This run uses the IHP SG13G2 PDK with a modified .lib file. The gates' delay, capacitance and power values were changed, so the results differ from those of the original IHP SG13G2. The other PDK files (.lef, .gds, wire RC) are unchanged.

**config.mk**
```make
export PLATFORM = ihp-sg13g2
export DESIGN_NAME = rv32_pipeline_ctrl
export DESIGN_NICKNAME = d
export VERILOG_FILES = /design/src/rtl/rv32_pipeline_ctrl_pkg.sv /design/src/rtl/rv32_bypass_sel.sv /design/src/rtl/rv32_pipeline_ctrl.sv
export SDC_FILE = /design/constraint.sdc
export NUM_CORES = 1
export LEC_CHECK = 0
export BUFFER_PORTS_ARGS = -buffer_cell sg13g2_buf_2
export CAP_MARGIN = 0
export CORE_UTILIZATION = 40
export CTS_CLUSTER_DIAMETER = 50
export DETAILED_ROUTE_END_ITERATION = 12
export GPL_TIMING_DRIVEN = 0
export LIB_FILES = /design/modified/sg13g2_stdcell_typ_1p20V_25C.lib
export PLACE_DENSITY_LB_ADDON = 0.3
export SLEW_MARGIN = 25
export SYNTH_ARGS = -nofsm -noshare
export SYNTH_HDL_FRONTEND = slang
export SYNTH_SLANG_ARGS = --single-unit
```
**constraint.sdc**
```tcl
create_clock -name clk_i -period 3.5 [get_ports clk_i]
set_input_delay 0.175 -clock clk_i [delete_from_list [all_inputs] [get_ports clk_i]]
set_output_delay 0.175 -clock clk_i [all_outputs]
set_load 0.1 [all_outputs]
```
**src/rtl/rv32_pipeline_ctrl_pkg.sv**
```systemverilog
// Shared pipeline types for the RV32 hazard controller: bypass selects, controller FSM
// states and the default performance-counter width.
package rv32_pipeline_ctrl_pkg;

    localparam int unsigned PerfWDefault = 32;

    typedef enum logic [1:0] {
        BYPASS_NONE      = 2'd0,
        BYPASS_EXEC_BUFF = 2'd1,
        BYPASS_MEM_BUFF  = 2'd2
    } bypass_t;

    typedef enum logic [1:0] {
        PC_RUN           = 2'd0,
        PC_DMEM_WAIT     = 2'd1,
        PC_REDIRECT_WAIT = 2'd2
    } pctrl_state_t;

    // x0 is hard-wired to zero, so it never produces a forwarding hit.
    function automatic logic reg_match(input logic [4:0] rs, input logic [4:0] rd);
        return (rs != 5'd0) && (rs == rd);
    endfunction

endpackage

```
**src/rtl/rv32_bypass_sel.sv**
```systemverilog
// Per-source forwarding select plus load-use detect for one operand of the decode stage.
module rv32_bypass_sel
    import rv32_pipeline_ctrl_pkg::*;
(
    input  logic [4:0] rs_i,
    input  logic       uses_i,
    input  logic [4:0] ex_rd_i,
    input  logic       ex_wb_en_i,
    input  logic       ex_is_load_i,
    input  logic [4:0] mb_rd_i,
    input  logic       mb_wb_en_i,
    output bypass_t    bypass_o,
    output logic       load_use_o
);

    logic ex_hit;
    logic mb_hit;

    assign ex_hit = reg_match(rs_i, ex_rd_i);
    assign mb_hit = reg_match(rs_i, mb_rd_i);

    // The exec buffer holds the younger producer, so it wins over mem.
    always_comb begin
        bypass_o = BYPASS_NONE;
        if (ex_wb_en_i && ex_hit) begin
            bypass_o = BYPASS_EXEC_BUFF;
        end else if (mb_wb_en_i && mb_hit) begin
            bypass_o = BYPASS_MEM_BUFF;
        end
    end

    assign load_use_o = uses_i && ex_is_load_i && ex_hit;

endmodule

```
**src/rtl/rv32_pipeline_ctrl.sv**
```systemverilog
// Hazard and sequencing controller for the 5-stage RV32 pipeline: stage stops, NOP bubbles,
// operand bypass selects, memory/redirect wait FSM and performance counters.
module rv32_pipeline_ctrl
    import rv32_pipeline_ctrl_pkg::*;
#(
    parameter int unsigned PERF_W = PerfWDefault
) (
    input  logic              clk_i,
    input  logic              resetn_i,
    input  logic [4:0]        dec_rs1_i,
    input  logic [4:0]        dec_rs2_i,
    input  logic              dec_uses_rs1_i,
    input  logic              dec_uses_rs2_i,
    input  logic [4:0]        ex_rd_i,
    input  logic              ex_wb_en_i,
    input  logic              ex_is_load_i,
    input  logic [4:0]        mb_rd_i,
    input  logic              mb_wb_en_i,
    input  logic              do_jump_i,
    input  logic              imem_ready_i,
    input  logic              dmem_req_i,
    input  logic              dmem_ready_i,
    output bypass_t           bypass_rs1_o,
    output bypass_t           bypass_rs2_o,
    output logic              stop_fetch_o,
    output logic              stop_decode_o,
    output logic              stop_exec_o,
    output logic              stop_mem_o,
    output logic              bubble_fetch_o,
    output logic              bubble_decode_o,
    output logic [PERF_W-1:0] stall_cycles_o,
    output logic [PERF_W-1:0] flush_count_o
);

    pctrl_state_t      state_q, state_d;
    logic [PERF_W-1:0] stall_q, stall_d;
    logic [PERF_W-1:0] flush_q, flush_d;

    bypass_t byp_rs1, byp_rs2;
    logic    lu_rs1, lu_rs2;
    logic    load_use;
    logic    freeze;
    logic    jump_accept;
    logic    any_stop;

    rv32_bypass_sel u_bypass_rs1 (
        .rs_i         (dec_rs1_i),
        .uses_i       (dec_uses_rs1_i),
        .ex_rd_i      (ex_rd_i),
        .ex_wb_en_i   (ex_wb_en_i),
        .ex_is_load_i (ex_is_load_i),
        .mb_rd_i      (mb_rd_i),
        .mb_wb_en_i   (mb_wb_en_i),
        .bypass_o     (byp_rs1),
        .load_use_o   (lu_rs1)
    );

    rv32_bypass_sel u_bypass_rs2 (
        .rs_i         (dec_rs2_i),
        .uses_i       (dec_uses_rs2_i),
        .ex_rd_i      (ex_rd_i),
        .ex_wb_en_i   (ex_wb_en_i),
        .ex_is_load_i (ex_is_load_i),
        .mb_rd_i      (mb_rd_i),
        .mb_wb_en_i   (mb_wb_en_i),
        .bypass_o     (byp_rs2),
        .load_use_o   (lu_rs2)
    );

    assign bypass_rs1_o = resetn_i ? byp_rs1 : BYPASS_NONE;
    assign bypass_rs2_o = resetn_i ? byp_rs2 : BYPASS_NONE;
    assign load_use     = lu_rs1 || lu_rs2;

    // Residency in DMEM_WAIT ends on dmem_ready alone; elsewhere a pending access freezes.
    assign freeze = (state_q == PC_DMEM_WAIT) ? !dmem_ready_i : (dmem_req_i && !dmem_ready_i);

    always_comb begin
        state_d         = state_q;
        stop_fetch_o    = 1'b0;
        stop_decode_o   = 1'b0;
        stop_exec_o     = 1'b0;
        stop_mem_o      = 1'b0;
        bubble_fetch_o  = 1'b0;
        bubble_decode_o = 1'b0;
        jump_accept     = 1'b0;

        if (!resetn_i) begin
            bubble_fetch_o  = 1'b1;
            bubble_decode_o = 1'b1;
            state_d         = PC_RUN;
        end else if (freeze) begin
            stop_fetch_o  = 1'b1;
            stop_decode_o = 1'b1;
            stop_exec_o   = 1'b1;
            stop_mem_o    = 1'b1;
            // A stale fetch response can still drain while the rest of the pipe is frozen.
            if (state_q == PC_REDIRECT_WAIT) begin
                bubble_fetch_o = 1'b1;
                if (imem_ready_i) begin
                    state_d = PC_RUN;
                end
            end else begin
                state_d = PC_DMEM_WAIT;
            end
        end else begin
            if (do_jump_i) begin
                bubble_fetch_o  = 1'b1;
                bubble_decode_o = 1'b1;
                jump_accept     = 1'b1;
            end else if (load_use) begin
                stop_fetch_o    = 1'b1;
                stop_decode_o   = 1'b1;
                bubble_decode_o = 1'b1;
            end else if (!imem_ready_i) begin
                bubble_fetch_o = 1'b1;
            end

            if (state_q == PC_REDIRECT_WAIT) begin
                bubble_fetch_o = 1'b1;
                if (!do_jump_i && imem_ready_i) begin
                    state_d = PC_RUN;
                end
            end else begin
                state_d = (do_jump_i && !imem_ready_i) ? PC_REDIRECT_WAIT : PC_RUN;
            end
        end
    end

    assign any_stop = stop_fetch_o || stop_decode_o || stop_exec_o || stop_mem_o;
    assign stall_d  = any_stop ? stall_q + PERF_W'(1) : stall_q;
    assign flush_d  = jump_accept ? flush_q + PERF_W'(1) : flush_q;

    always_ff @(posedge clk_i or negedge resetn_i) begin
        if (!resetn_i) begin
            state_q <= PC_RUN;
            stall_q <= '0;
            flush_q <= '0;
        end else begin
            state_q <= state_d;
            stall_q <= stall_d;
            flush_q <= flush_d;
        end
    end

    assign stall_cycles_o = stall_q;
    assign flush_count_o  = flush_q;

endmodule

```
**ihp-sg13g2_excerpts/config.mk**
```make
# From ihp-sg13g2/config.mk (excerpt)
# The design's config.mk overrides what is set with ?=.
export DONT_USE_CELLS += \
sg13g2_lgcp_1 \
sg13g2_sighold \
sg13g2_slgcp_1 \
sg13g2_dfrbp_2
export IO_PLACER_V ?= Metal2
export IO_PLACER_H ?= Metal3
export CORE_MARGIN ?= 17.5
export PLACE_DENSITY ?= 0.65
export MIN_ROUTING_LAYER    ?= Metal2
export MAX_ROUTING_LAYER    ?= Metal5
```
**ihp-sg13g2_excerpts/tech.lef**
```lef
# From ihp-sg13g2/lef/sg13g2_tech.lef (excerpt)
LAYER Metal1
  TYPE ROUTING ;
  DIRECTION HORIZONTAL ;
  PITCH 0.42 ;
  WIDTH 0.16 ;
END Metal1
LAYER Metal2
  TYPE ROUTING ;
  DIRECTION VERTICAL ;
  PITCH 0.48 ;
  WIDTH 0.20 ;
END Metal2
LAYER Metal3
  TYPE ROUTING ;
  DIRECTION HORIZONTAL ;
  PITCH 0.42 ;
  WIDTH 0.20 ;
END Metal3
LAYER Metal4
  TYPE ROUTING ;
  DIRECTION VERTICAL ;
  PITCH 0.48 ;
  WIDTH 0.20 ;
END Metal4
LAYER Metal5
  TYPE ROUTING ;
  DIRECTION HORIZONTAL ;
  PITCH 0.42 ;
  WIDTH 0.20 ;
END Metal5
# From ihp-sg13g2/lef/sg13g2_stdcell.lef (excerpt)
SITE CoreSite
  CLASS CORE ;
  SIZE 0.48 BY 3.78 ;
END CoreSite
```
**ihp-sg13g2_excerpts/setRC.tcl**
```tcl
# From ihp-sg13g2/setRC.tcl (excerpt)
# kohm/um and pF/um, for estimates until the routed wires are extracted.
set_layer_rc -layer Metal2 -resistance 2.53519E-03 -capacitance 1.69121E-04
set_layer_rc -layer Metal3 -resistance 1.54329E-03 -capacitance 1.82832E-04
set_layer_rc -layer Metal4 -resistance 6.31424E-04 -capacitance 1.66454E-04
set_layer_rc -layer Metal5 -resistance 6.84051E-04 -capacitance 8.57431E-05
set_wire_rc -signal -resistance 2.07259E-03 -capacitance 1.73072E-04
set_wire_rc -clock -resistance 2.48603E-03 -capacitance 1.44812E-04
```
**ihp-sg13g2_excerpts/modified/cells.lib**
```liberty
/* modified .lib: these are not the original PDK's values */
/* An excerpt, not the whole library; the values are the modified ones that the flow read. It holds,
   for a selection of cell families, the type with the most total area after synthesis (run 1). It
   also covers part of the worst setup path after layout (run 1). Delay tables are given for some
   arcs of that path, cut to the rows and columns near its slews and loads. Of an arc's conditions,
   only those that set its delay on the path are kept. Further tables are examples, with their first
   few index points only. Everything else is left out. */
/* /design/modified/sg13g2_stdcell_typ_1p20V_25C.lib (modified) */
library (sg13g2_stdcell_typ_1p20V_25C) {
  delay_model : table_lookup;
  capacitive_load_unit (1,pf);
  leakage_power_unit : "1pW";
  time_unit : "1ns";
  voltage_unit : "1V";
  nom_voltage : 1.2;
  power_lut_template (POWER_7x7ds1) {
    variable_1 : input_transition_time;
    variable_2 : total_output_net_capacitance;
  }
  lu_table_template (TIMING_DELAY_7x7ds1) {
    variable_1 : input_net_transition;
    variable_2 : total_output_net_capacitance;
  }
  power_lut_template (passive_POWER_7x1ds1) {
    variable_1 : input_transition_time;
  }
  cell (sg13g2_a21oi_1) {
    area : 9.072;
    cell_leakage_power : 119.056;
    pin (Y) {
      direction : "output";
      function : "!((A1*A2)+B1)";
      timing () {
        related_pin : "A2";
        timing_sense : negative_unate;
        timing_type : combinational;
        cell_fall (TIMING_DELAY_7x7ds1) {
          index_1 ("0.174, 0.3294");
          index_2 ("0.001, 0.0234, 0.039");
          values ( \
            "0.150902, 0.343073, 0.453852", \
            "0.194347, 0.431074, 0.554722" \
          );
        }
      }
    }
    pin (A1) {
      direction : "input";
      capacitance : 0.00437018;
    }
    pin (A2) {
      direction : "input";
      capacitance : 0.00442176;
    }
    pin (B1) {
      direction : "input";
      capacitance : 0.00417352;
    }
  }
  cell (sg13g2_and4_1) {
    area : 14.5152;
    cell_leakage_power : 126.084;
    pin (X) {
      direction : "output";
      function : "(A*B*C*D)";
      timing () {
        related_pin : "A";
        timing_sense : positive_unate;
        timing_type : combinational;
        cell_rise (TIMING_DELAY_7x7ds1) {
          index_1 ("0.0186, 0.0966, 0.174");
          index_2 ("0.001, 0.0234");
          values ( \
            "0.158158, 0.273343", \
            "0.199965, 0.316104", \
            "0.234111, 0.351524" \
          );
        }
      }
    }
    pin (A) {
      direction : "input";
      capacitance : 0.00272524;
    }
    pin (B) {
      direction : "input";
      capacitance : 0.00287016;
    }
    pin (C) {
      direction : "input";
      capacitance : 0.00286487;
    }
    pin (D) {
      direction : "input";
      capacitance : 0.00287402;
    }
  }
  cell (sg13g2_buf_1) {
    area : 7.2576;
    cell_leakage_power : 80.5314;
    pin (X) {
      direction : "output";
      function : "A";
      timing () {
        related_pin : "A";
        timing_sense : positive_unate;
        timing_type : combinational;
        cell_rise (TIMING_DELAY_7x7ds1) {
          index_1 ("0.0186, 0.0966");
          index_2 ("0.001, 0.0234");
          values ( \
            "0.0521859, 0.121081", \
            "0.087123, 0.156689" \
          );
        }
      }
    }
    pin (A) {
      direction : "input";
      capacitance : 0.00233129;
    }
  }
  cell (sg13g2_dfrbpq_1) {
    area : 48.9888;
    cell_leakage_power : 464.57;
    pin (Q) {
      direction : "output";
      function : "IQ";
      timing () {
        related_pin : "CLK";
        timing_sense : non_unate;
        timing_type : rising_edge;
        cell_rise (TIMING_DELAY_7x7ds1) {
          index_1 ("0.0186, 0.0966");
          index_2 ("0.001, 0.0234, 0.039, 0.0648");
          values ( \
            "0.214147, 0.303532, 0.362875, 0.461337", \
            "0.26562, 0.355792, 0.415294, 0.513265" \
          );
        }
      }
    }
    pin (CLK) {
      direction : "input";
      capacitance : 0.0034898;
      internal_power () {
        rise_power (passive_POWER_7x1ds1) {
          index_1 ("0.0186, 0.0966, 0.174");
          values ( \
            "0.00806416, 0.00778216, 0.00780144" \
          );
        }
      }
    }
    pin (D) {
      direction : "input";
      capacitance : 0.00178872;
    }
    pin (RESET_B) {
      direction : "input";
      capacitance : 0.00640919;
    }
    ff (IQ,IQN) {
      clear : "RESET_B'";
      clocked_on : "CLK";
      next_state : "D";
    }
  }
  cell (sg13g2_inv_1) {
    area : 5.4432;
    cell_leakage_power : 67.4134;
    pin (Y) {
      direction : "output";
      function : "!(A)";
      timing () {
        related_pin : "A";
        timing_sense : negative_unate;
        timing_type : combinational;
        cell_rise (TIMING_DELAY_7x7ds1) {
          index_1 ("0.0186, 0.0966, 0.174");
          index_2 ("0.001, 0.0234");
          values ( \
            "0.0292019, 0.120554", \
            "0.0565634, 0.180878", \
            "0.0702322, 0.228663" \
          );
        }
      }
    }
    pin (A) {
      direction : "input";
      capacitance : 0.00361299;
    }
  }
  cell (sg13g2_nand2_1) {
    area : 7.2576;
    cell_leakage_power : 86.1203;
    pin (Y) {
      direction : "output";
      function : "!(A*B)";
      internal_power () {
        related_pin : "B";
        rise_power (POWER_7x7ds1) {
          index_1 ("0.0186, 0.0966, 0.174");
          index_2 ("0.001, 0.0234");
          values ( \
            "0.0017647, 0.00189817", \
            "0.00162669, 0.00177502", \
            "0.00173194, 0.00171923" \
          );
        }
      }
    }
    pin (A) {
      direction : "input";
      capacitance : 0.00389601;
    }
    pin (B) {
      direction : "input";
      capacitance : 0.00402046;
    }
  }
  cell (sg13g2_nand2b_1) {
    area : 9.072;
    pin (Y) {
      direction : "output";
      function : "!(!A_N*B)";
      timing () {
        related_pin : "A_N";
        timing_sense : positive_unate;
        timing_type : combinational;
        cell_rise (TIMING_DELAY_7x7ds1) {
          index_1 ("0.0966, 0.174");
          index_2 ("0.001, 0.0234");
          values ( \
            "0.148668, 0.263584", \
            "0.185267, 0.301234" \
          );
        }
      }
    }
    pin (A_N) {
      direction : "input";
      capacitance : 0.00302694;
    }
    pin (B) {
      direction : "input";
      capacitance : 0.00408425;
    }
  }
  cell (sg13g2_nand4_1) {
    area : 10.8864;
    pin (Y) {
      direction : "output";
      function : "!(A*B*C*D)";
      timing () {
        related_pin : "C";
        timing_sense : negative_unate;
        timing_type : combinational;
        cell_fall (TIMING_DELAY_7x7ds1) {
          index_1 ("0.3294, 0.6408");
          index_2 ("0.001, 0.0234");
          values ( \
            "0.259672, 0.626384", \
            "0.321629, 0.765269" \
          );
        }
      }
    }
    pin (A) {
      direction : "input";
      capacitance : 0.00387589;
    }
    pin (B) {
      direction : "input";
      capacitance : 0.00406396;
    }
    pin (C) {
      direction : "input";
      capacitance : 0.00408924;
    }
    pin (D) {
      direction : "input";
      capacitance : 0.00404911;
    }
  }
  cell (sg13g2_nor2_1) {
    area : 7.2576;
    cell_leakage_power : 69.6557;
    pin (Y) {
      direction : "output";
      function : "!(A+B)";
      timing () {
        related_pin : "B";
        timing_sense : negative_unate;
        timing_type : combinational;
        cell_rise (TIMING_DELAY_7x7ds1) {
          index_1 ("0.3294, 0.6408, 1.263");
          index_2 ("0.001, 0.0234");
          values ( \
            "0.163693, 0.551399", \
            "0.206145, 0.715572", \
            "0.261736, 0.941001" \
          );
        }
      }
    }
    pin (A) {
      direction : "input";
      capacitance : 0.00319271;
    }
    pin (B) {
      direction : "input";
      capacitance : 0.00306501;
    }
  }
  cell (sg13g2_o21ai_1) {
    area : 9.072;
    cell_leakage_power : 103.845;
    pin (Y) {
      direction : "output";
      function : "!((A1+A2)*B1)";
      timing () {
        related_pin : "A1";
        timing_sense : negative_unate;
        timing_type : combinational;
        cell_rise (TIMING_DELAY_7x7ds1) {
          index_1 ("0.0186, 0.0966, 0.174");
          index_2 ("0.001, 0.0234, 0.039");
          values ( \
            "0.0882308, 0.295188, 0.436899", \
            "0.12586, 0.337962, 0.480047", \
            "0.150327, 0.37457, 0.517175" \
          );
        }
      }
    }
    pin (A1) {
      direction : "input";
      capacitance : 0.0047876;
    }
    pin (A2) {
      direction : "input";
      capacitance : 0.00474365;
    }
    pin (B1) {
      direction : "input";
      capacitance : 0.00455767;
    }
  }
  cell (sg13g2_or2_1) {
    area : 9.072;
    cell_leakage_power : 93.0649;
    pin (X) {
      direction : "output";
      function : "(A+B)";
      timing () {
        related_pin : "A";
        timing_sense : positive_unate;
        timing_type : combinational;
        cell_rise (TIMING_DELAY_7x7ds1) {
          index_1 ("0.0186, 0.0966, 0.174");
          index_2 ("0.001, 0.0234, 0.039");
          values ( \
            "0.0907504, 0.196969, 0.266896", \
            "0.150584, 0.257645, 0.327658", \
            "0.18917, 0.297631, 0.367577" \
          );
        }
      }
    }
    pin (A) {
      direction : "input";
      capacitance : 0.003555;
    }
    pin (B) {
      direction : "input";
      capacitance : 0.00330785;
    }
  }
  cell (sg13g2_xnor2_1) {
    area : 14.5152;
    cell_leakage_power : 173.343;
    pin (Y) {
      direction : "output";
      function : "!(A^B)";
      internal_power () {
        related_pin : "B";
        rise_power (POWER_7x7ds1) {
          index_1 ("0.0186, 0.0966, 0.174");
          index_2 ("0.001, 0.0234");
          values ( \
            "0.00548872, 0.0054659", \
            "0.00525605, 0.00536483", \
            "0.0052599, 0.00537445" \
          );
        }
      }
    }
    pin (A) {
      direction : "input";
      capacitance : 0.00742076;
    }
    pin (B) {
      direction : "input";
      capacitance : 0.00671657;
    }
  }
  cell (sg13g2_xor2_1) {
    area : 14.5152;
    pin (X) {
      direction : "output";
      function : "(A^B)";
      timing () {
        related_pin : "B";
        timing_sense : positive_unate;
        timing_type : combinational;
        when : "!A";
        cell_rise (TIMING_DELAY_7x7ds1) {
          index_1 ("0.174, 0.3294, 0.6408");
          index_2 ("0.001, 0.0234");
          values ( \
            "0.150412, 0.304681", \
            "0.187507, 0.342154", \
            "0.239696, 0.3974" \
          );
        }
      }
    }
    pin (A) {
      direction : "input";
      capacitance : 0.00758376;
    }
    pin (B) {
      direction : "input";
      capacitance : 0.00677901;
    }
  }
}
```
The following results are with the modified .lib, not the original.
# The excerpt's cells in the synthesized netlist (run 1)
[synth_cell_usage]
columns = ["lib_cell", "n", "total_area_um2"]
rows = [
  ["dfrbpq_1", 66, 3233.3],
  ["xnor2_1", 52, 754.8],
  ["xor2_1", 30, 435.5],
  ["nand2_1", 29, 210.5],
  ["nand4_1", 19, 206.8],
  ["and4_1", 7, 101.6],
  ["a21oi_1", 11, 99.8],
  ["nor2_1", 13, 94.3],
  ["inv_1", 14, 76.2],
  ["o21ai_1", 7, 63.5],
  ["buf_1", 8, 58.1],
  ["nand2b_1", 5, 45.4],
  ["or2_1", 3, 27.2],
  ["other types (12)", 65, 685.8],
  ["total", 329, 6092.7],
]

# Cell delays on the worst setup path of the routed design (run 1)
# Loads are pin plus wire capacitance. Wire resistance can move a delay away from a plain table lookup.
[layout_path_start]
path_kind = "flip-flop to flip-flop"
launch_clk_at_ns = 0.3520
[layout_path_arcs]
columns = ["lib_cell", "arc", "edges", "input_wire_delay_ns", "input_slew_ns", "load_pF", "cell_delay_ns"]
rows = [
  ["dfrbpq_1", "CLK -> Q", "rise -> rise", 0.0000, 0.0363, 0.0239, 0.3172],
  ["nand2b_1", "A_N -> Y", "rise -> rise", 0.0002, 0.1411, 0.0211, 0.2732],
  ["a21oi_1", "A2 -> Y", "rise -> fall", 0.0002, 0.1867, 0.0181, 0.3039],
  ["nor4_2", "A -> Y", "fall -> rise", 0.0002, 0.2418, 0.0299, 0.6398],
  ["nand4_1", "C -> Y", "rise -> fall", 0.0002, 0.6175, 0.0224, 0.7343],
  ["nor2_1", "B -> Y", "fall -> rise", 0.0002, 0.5715, 0.0086, 0.3594],
  ["xor2_1", "B -> X", "rise -> rise", 0.0001, 0.3207, 0.0022, 0.1940],
]
[layout_path_end]
arrival_ns = 3.1748
t_required_ns = 3.6708
setup_slack_ns = 0.4959

The following results are with the modified .lib, not the original.
==> key figures, run 1 <==
Status
  – Status: complete, but fails checks
  – Failing checks: fanout limit

Detailed routing
  – WL final: 11.88 mm
  – DRC: 0
  – First-pass iteration count of the detailed router: 4
  – Number of routed nets with antenna violations: 0
  – Metal2 WL: 6.591 mm
  – Drt wl/cell: 24.60 um
  – Metal4 wire len: 140 um
  – DR iter-0 viols: 156
  – Via count: 2669
  – Vias per cell: 5.526
  – WL Metal3: 5.147 mm

Clock network
  – Num Clock Sinks: 66
  – Reg clk slew, reported paths: 40 ps
  – TritonCTS buffer count: 17
  – CTS Hold Buffers Added: 0
  – Clock root buffer: buf_4
  – Worst-Skew Late Latency: 360 ps
  – CTS tree: done
  – CTS-repair resized insts: 0
  – Clock buffer depth: 2
  – Setup Buffers After CTS: 0
  – # H-tree levels: 4

Logic synthesis
  – Yosys warnings: 1
  – Synthesized Nets: 360
  – Distinct cell type count after synthesis: 25
  – Post-Syn Area per Cell: 18.52 um^2
  – Post-Synthesis Cell Area: 6093 um^2
  – Cells after Synth: 329
  – Seq cells post-synth: 66
  – Sequential element share of the synthesized area: 0.5307

Power and ir drop
  – Power Dens Cells: 223.8 nW/um^2
  – Leak: 0.4437 uW
  – Worst vdd ir: 0.004341 V

Critical path
  – Crit Path Class: flop to flop
  – Critical-path cell list: nand2b_1 -> a21oi_1 -> nor4_2 -> nand4_1 -> nor2_1 -> xor2_1
  – Arr. time, crit path: 3170 ps
  – CP required: 3670 ps
  – Slowest CP cell: nand4_1
  – Crit path max fanout: 5
  – Cell family with most CP delay: simple AND/OR/NAND/NOR gates
  – Crit. Startpoint: state_q[1]
  – CP max stage delay: 730 ps
  – Setup crit start kind: flop
  – Worst setup EP type: flop
  – WP buf/inv: 0
  – Reg2reg start: state_q[1]

Global route
  – Total Routing Usage GR: 0.06547
  – Number of global-route vias before repair: 2834
  – Total gr overflow: 0
  – First-pass GRT wire length: 18.91 mm
  – Largest net degree at the start of global routing: 17
  – Initial antenna violation count: 0

Timing
  – Final Hold Viols: 0
  – Fmax: 332.9 MHz
  – RSZ-0062 raised after global routing: no
  – Crit path time final: 3004 ps
  – Setup violations, final: 0
  – Slew headroom: 0.7475
  – Worst-margin pin slew: 633.0 ps
  – Pins over their fanout limit: 1
  – Final setup skew: 5.178 ps
  – Final critical-path share of the clock period: 0.8583
  – Hold_ws: 236.3 ps
  – Max Slew Vio Count: 0

Layout
  – Number of diodes: 0
  – Share of post-route cells with drive strength above 1: 0.2629
  – Fin cells: 483
  – P&R area growth vs syn: 25.55%
  – # nets final: 502

Floorplan
  – Core ar.: 14860 um^2
  – Tap cells: 0
  – IO Count: 105
  – Die height: 158.4 um
  – Die area: 25100 um^2
  – Placement Rows: 32
  – Initial Utilization: 0.4099
  – Die width: 158.4 um

Hold path
  – Hold Crit Start: imem_ready_i
  – Worst min path class: input port to flop

Placed design
  – Dpl hpwl: 9.474 mm
  – GPL Wtd Cong: 0.5799
  – PortBufs: 104
  – Placed Cells: 451

Flow run
  – Max-Cap Viols: 0
==> cell usage in the layout (no fill, tap or decap), drive strengths merged <==
master  synthesis  layout
a21oi          11      11
a221oi          2       2
a22oi           1       1
and2            9       9
and3            6       6
and4            7       7
buf             8     148
dfrbpq         66      66
inv            14      28
nand2          29      29
nand2b          5       5
nand3          22      22
nand3b          1       1
nand4          19      19
nor2           13      13
nor2b           4       4
nor3           10      10
nor4            8       8
o21ai           7       7
or2             3       3
or3             2       2
xnor2          52      52
xor2           30      30
==> worst min-delay path: stages <==
cell	delay, ps
buf_2	70
nor2_1	70
a21oi_1	140
nor2b_1	80
==> synth_stat cells (all sizes together) <==
| cell type | count | area share |
|---|---|---|
| dfrbpq | 66 | 0.53 |
| xnor2 | 52 | 0.12 |
| nand2 | 29 | 0.035 |
| and4 | 7 | 0.017 |
| a22oi | 1 | 0.0018 |
| or2 | 3 | 0.0045 |
| and2 | 9 | 0.013 |
| nand4 | 19 | 0.034 |
| buf | 8 | 0.0095 |
| o21ai | 7 | 0.010 |
| a221oi | 2 | 0.0048 |
| a21oi | 11 | 0.016 |
| or3 | 2 | 0.0042 |
| nor3 | 10 | 0.017 |
| nor2b | 4 | 0.0060 |
| xor2 | 30 | 0.071 |
| nand3 | 22 | 0.033 |
| and3 | 6 | 0.013 |
| nand2b | 5 | 0.0074 |
| inv | 14 | 0.013 |
| nor2 | 13 | 0.015 |
| nor4 | 8 | 0.018 |
| nand3b | 1 | 0.0021 |
==> layout make-up <==
cell class              instances  area, um^2
inverters                      14       76.20
clock inverters                14       76.20
flip-flops and latches         66        3233
fillers                       869        7214
clock buffers                  17       391.9
plain buffers                   8       58.06
multi-input cells             241        2731
repair buffers                123        1083
==> report_power, final <==
| part | internal, uW | switching (uW) |
|---|---|---|
| registers | 796 | 54.0 |
| clock network | 271 | 249 |
| logic | 61.1 | 281 |
==> stage by stage <==
step                  util  TNS [ps]  worst slack, ps  instance area (um^2)  power (uW)
floorplan                -         0            254.5                  6098        1111
global placement    0.4738     -6861           -541.0                  7042        1197
global route        0.5146         0            208.0                  7650        1786
finish              0.5146         0            495.9                  7650        1712
detailed placement  0.4825         0            65.56                  7172        1205
CTS                 0.5140         0            380.0                  7640        1729
==> cells by family (layout without fill, tap and decap cells) <==
kind of cell,after synthesis,in the layout,share of synthesized area
AND/OR/NAND/NOR,138,138,0.2186
XOR/XNOR,82,82,0.1954
flip-flops,66,66,0.5307
buffers and inverters,22,176,0.02204
AO/OA/AOI/OAI,21,21,0.03335
==> path summary, 6_finish.rpt <==
| kind | endpoint | slack, ps | cells after the start |
|---|---|---|---|
| worst max-delay path | flush_count_o[19] | 500 | 6 |
| worst min-delay path | state_q[1] | 240 | 4 |
| worst max register to register | flush_count_o[19] | 500 | 6 |
| worst min register to register | flush_count_o[31] | 390 | 1 |
| max in group asynchronous | flush_count_o[20] | 2560 | 4 |
| min in group asynchronous | flush_count_o[7] | 250 | 2 |
==> sequential cells by signal, indices dropped and copies added (netlist names) <==
register,count
flush_count_o,32
state_q,2
stall_cycles_o,32
==> metal layers <==
| layer | global-route usage | vias up | share of wire |
|---|---|---|---|
| Metal2 | 0.1693 | 1163 | 0.55 |
| Metal1 | - | 1469 | - |
| Metal3 | 0.1008 | 35 | 0.43 |
| Metal5 | 0 | - | 0.00025 |
| Metal4 | 0 | 2 | 0.012 |
Power figures use the tool's default switching activity.
==> inputs of run 2 (changes only) <==
Settings changed: CELL_PAD_IN_SITES_DETAIL_PLACEMENT set to 1, CELL_PAD_IN_SITES_GLOBAL_PLACEMENT set to 1.
The following results are with the modified .lib, not the original.
==> key figures, run 2 (synthesis gave the netlist of run 1 again) <==
Status
  – Status: complete, but fails checks
  – Failing checks: fanout limit

Global route
  – Metal2 usage: 0.1947
  – Total Routing Usage GR: 0.07347
  – GR peak layer: Metal2
  – First-pass GRT wire length: 21.12 mm
  – GR Util Metal3: 0.1095
  – Largest net degree at the start of global routing: 17
  – Total gr overflow: 0
  – Grt Metal4 use: 0
  – Initial antenna violation count: 0
  – Number of global-route vias before repair: 3069

Critical path
  – Crit Path Class: flop to flop
  – Setup crit start kind: flop
  – Worst setup EP type: flop
  – Worst reg2reg setup slack: 390 ps
  – Crit path max fanout: 6
  – CP required: 3670 ps
  – Arr. time, crit path: 3280 ps

Clock network
  – Clock buffer depth: 2
  – # H-tree levels: 4
  – TritonCTS buffer count: 17
  – Reg clk slew, reported paths: 40 ps
  – Worst-Skew Late Latency: 360 ps
  – CTS tree: done
  – Num Clock Sinks: 66
  – Clock root buffer: buf_4

Layout
  – Share of post-route cells with drive strength above 1: 0.2624
  – Fin cells: 484
  – Util after Layout: 0.5151
  – Commonest non-fill, non-tap cell in the layout: buf_2
  – Number of diodes: 0
  – Most frequent cells in the layout: buf_2 (105), dfrbpq_1 (66), xnor2_1 (52), xor2_1 (30), nand2_1 (29)
  – P&R area growth vs syn: 25.67%
  – # nets final: 503

Floorplan
  – Die area: 25100 um^2
  – Initial Utilization: 0.4099
  – IO Count: 105
  – Die height: 158.4 um
  – Tap cells: 0
  – Core ar.: 14860 um^2
  – Die width: 158.4 um
  – Placement Rows: 32

Placed design
  – Dpl hpwl: 10.49 mm
  – Placed Cells: 451
  – PortBufs: 104
  – Place WS: 217.2 ps
  – GPL Wtd Cong: 0.5763

Timing
  – Max Slew Vio Count: 0
  – Slew headroom: 0.7322
  – Setup violations, final: 0
  – Pins over their fanout limit: 1
  – Final setup skew: 9.659 ps
  – Crit path time final: 3111 ps
  – Worst-margin pin slew: 671.4 ps
  – RSZ-0062 raised after global routing: no
  – Final critical-path share of the clock period: 0.8889
  – Hold_ws: 219.7 ps
  – Worst Slack Setup Final: 388.8 ps
  – Final Hold Viols: 0
  – Fmax: 321.4 MHz
  – Setup TNS: 0 ps

Hold path
  – Worst min path class: input port to flop

Power and ir drop
  – Clk network pwr share: 0.304
  – Sw frac: 0.3436
  – Leak: 0.4052 uW
  – Power Dens Cells: 224.5 nW/um^2
  – Comb power frac: 0.200
  – Sw Pwr: 590.5 uW
  – Worst vdd ir: 0.003305 V
  – Reg power frac: 0.496
  – Internal: 1128 uW

Detailed routing
  – Via count: 2774
  – First-pass iteration count of the detailed router: 4
  – Metal4 wire len: 173 um
  – WL final: 13.23 mm
  – WL Metal3: 5.542 mm
  – DR iter-0 viols: 136
  – Drt wl/cell: 27.34 um
  – DRC: 0
  – Vias per cell: 5.731
  – Metal2 WL: 7.516 mm
  – Number of routed nets with antenna violations: 0

Flow run
  – Max-Cap Viols: 0
run 2: cell count changes in the layout (fill, tap and decap cells not counted):
| cell | before | now |
|---|---|---|
| buf_1 | 26 | 27 |
run 2: area by class of cell:
class	instances	area (um^2)
plain buffers	8	58.06
clock buffers	17	391.9
clock inverters	14	76.20
fillers	1008	7207
inverters	14	76.20
multi-input cells	241	2731
flip-flops and latches	66	3233
repair buffers	124	1090
run 2: worst max-delay path, stage by stage, from the launching register on:
cell	delay [ps]
dfrbpq_1	350
and2_1	190
nand4_1	350
nor4_2	670
nand4_1	760
nor2_1	400
xor2_1	210
run 2: timing repair:
action                     CTS  global route
setup endpoints to repair    0             2
hold buffers                 0             0
gates resized for setup      0             0
setup buffers                0             2
run 2: through the flow:
step | total power (uW) | instance area [um^2]
after detailed placement | 1209 | 7172
after CTS | 1737 | 7640
after floorplan | 1111 | 6098
final | 1719 | 7657
after global routing | 1791 | 7657
after global placement | 1197 | 7042
run 2: path summary, 6_finish.rpt:
path,to,from,cells past startpoint
min in group asynchronous,stall_cycles_o[31],resetn_i,3
max in group asynchronous,flush_count_o[19],resetn_i,4
min reg2reg,flush_count_o[31],flush_count_o[31],1
max,flush_count_o[19],flush_count_o[0],6
min,state_q[1],imem_ready_i,4
max reg2reg,flush_count_o[19],flush_count_o[0],6
run 2: power by group through the flow:
stage / clock network, uW / registers [uW] / logic (uW)
after floorplan: 0 / 1040 / 71.9
after global placement: 0 / 859 / 339
after detailed placement: 0 / 862 / 347
after CTS: 536 / 854 / 348
after global routing: 569 / 860 / 362
final: 523 / 852 / 344
run 2: per-layer routing:
metal,vias to the layer above,part of all wire
Metal5,-,0
Metal4,0,0.013
Metal3,42,0.42
Metal2,1260,0.57
Metal1,1472,-
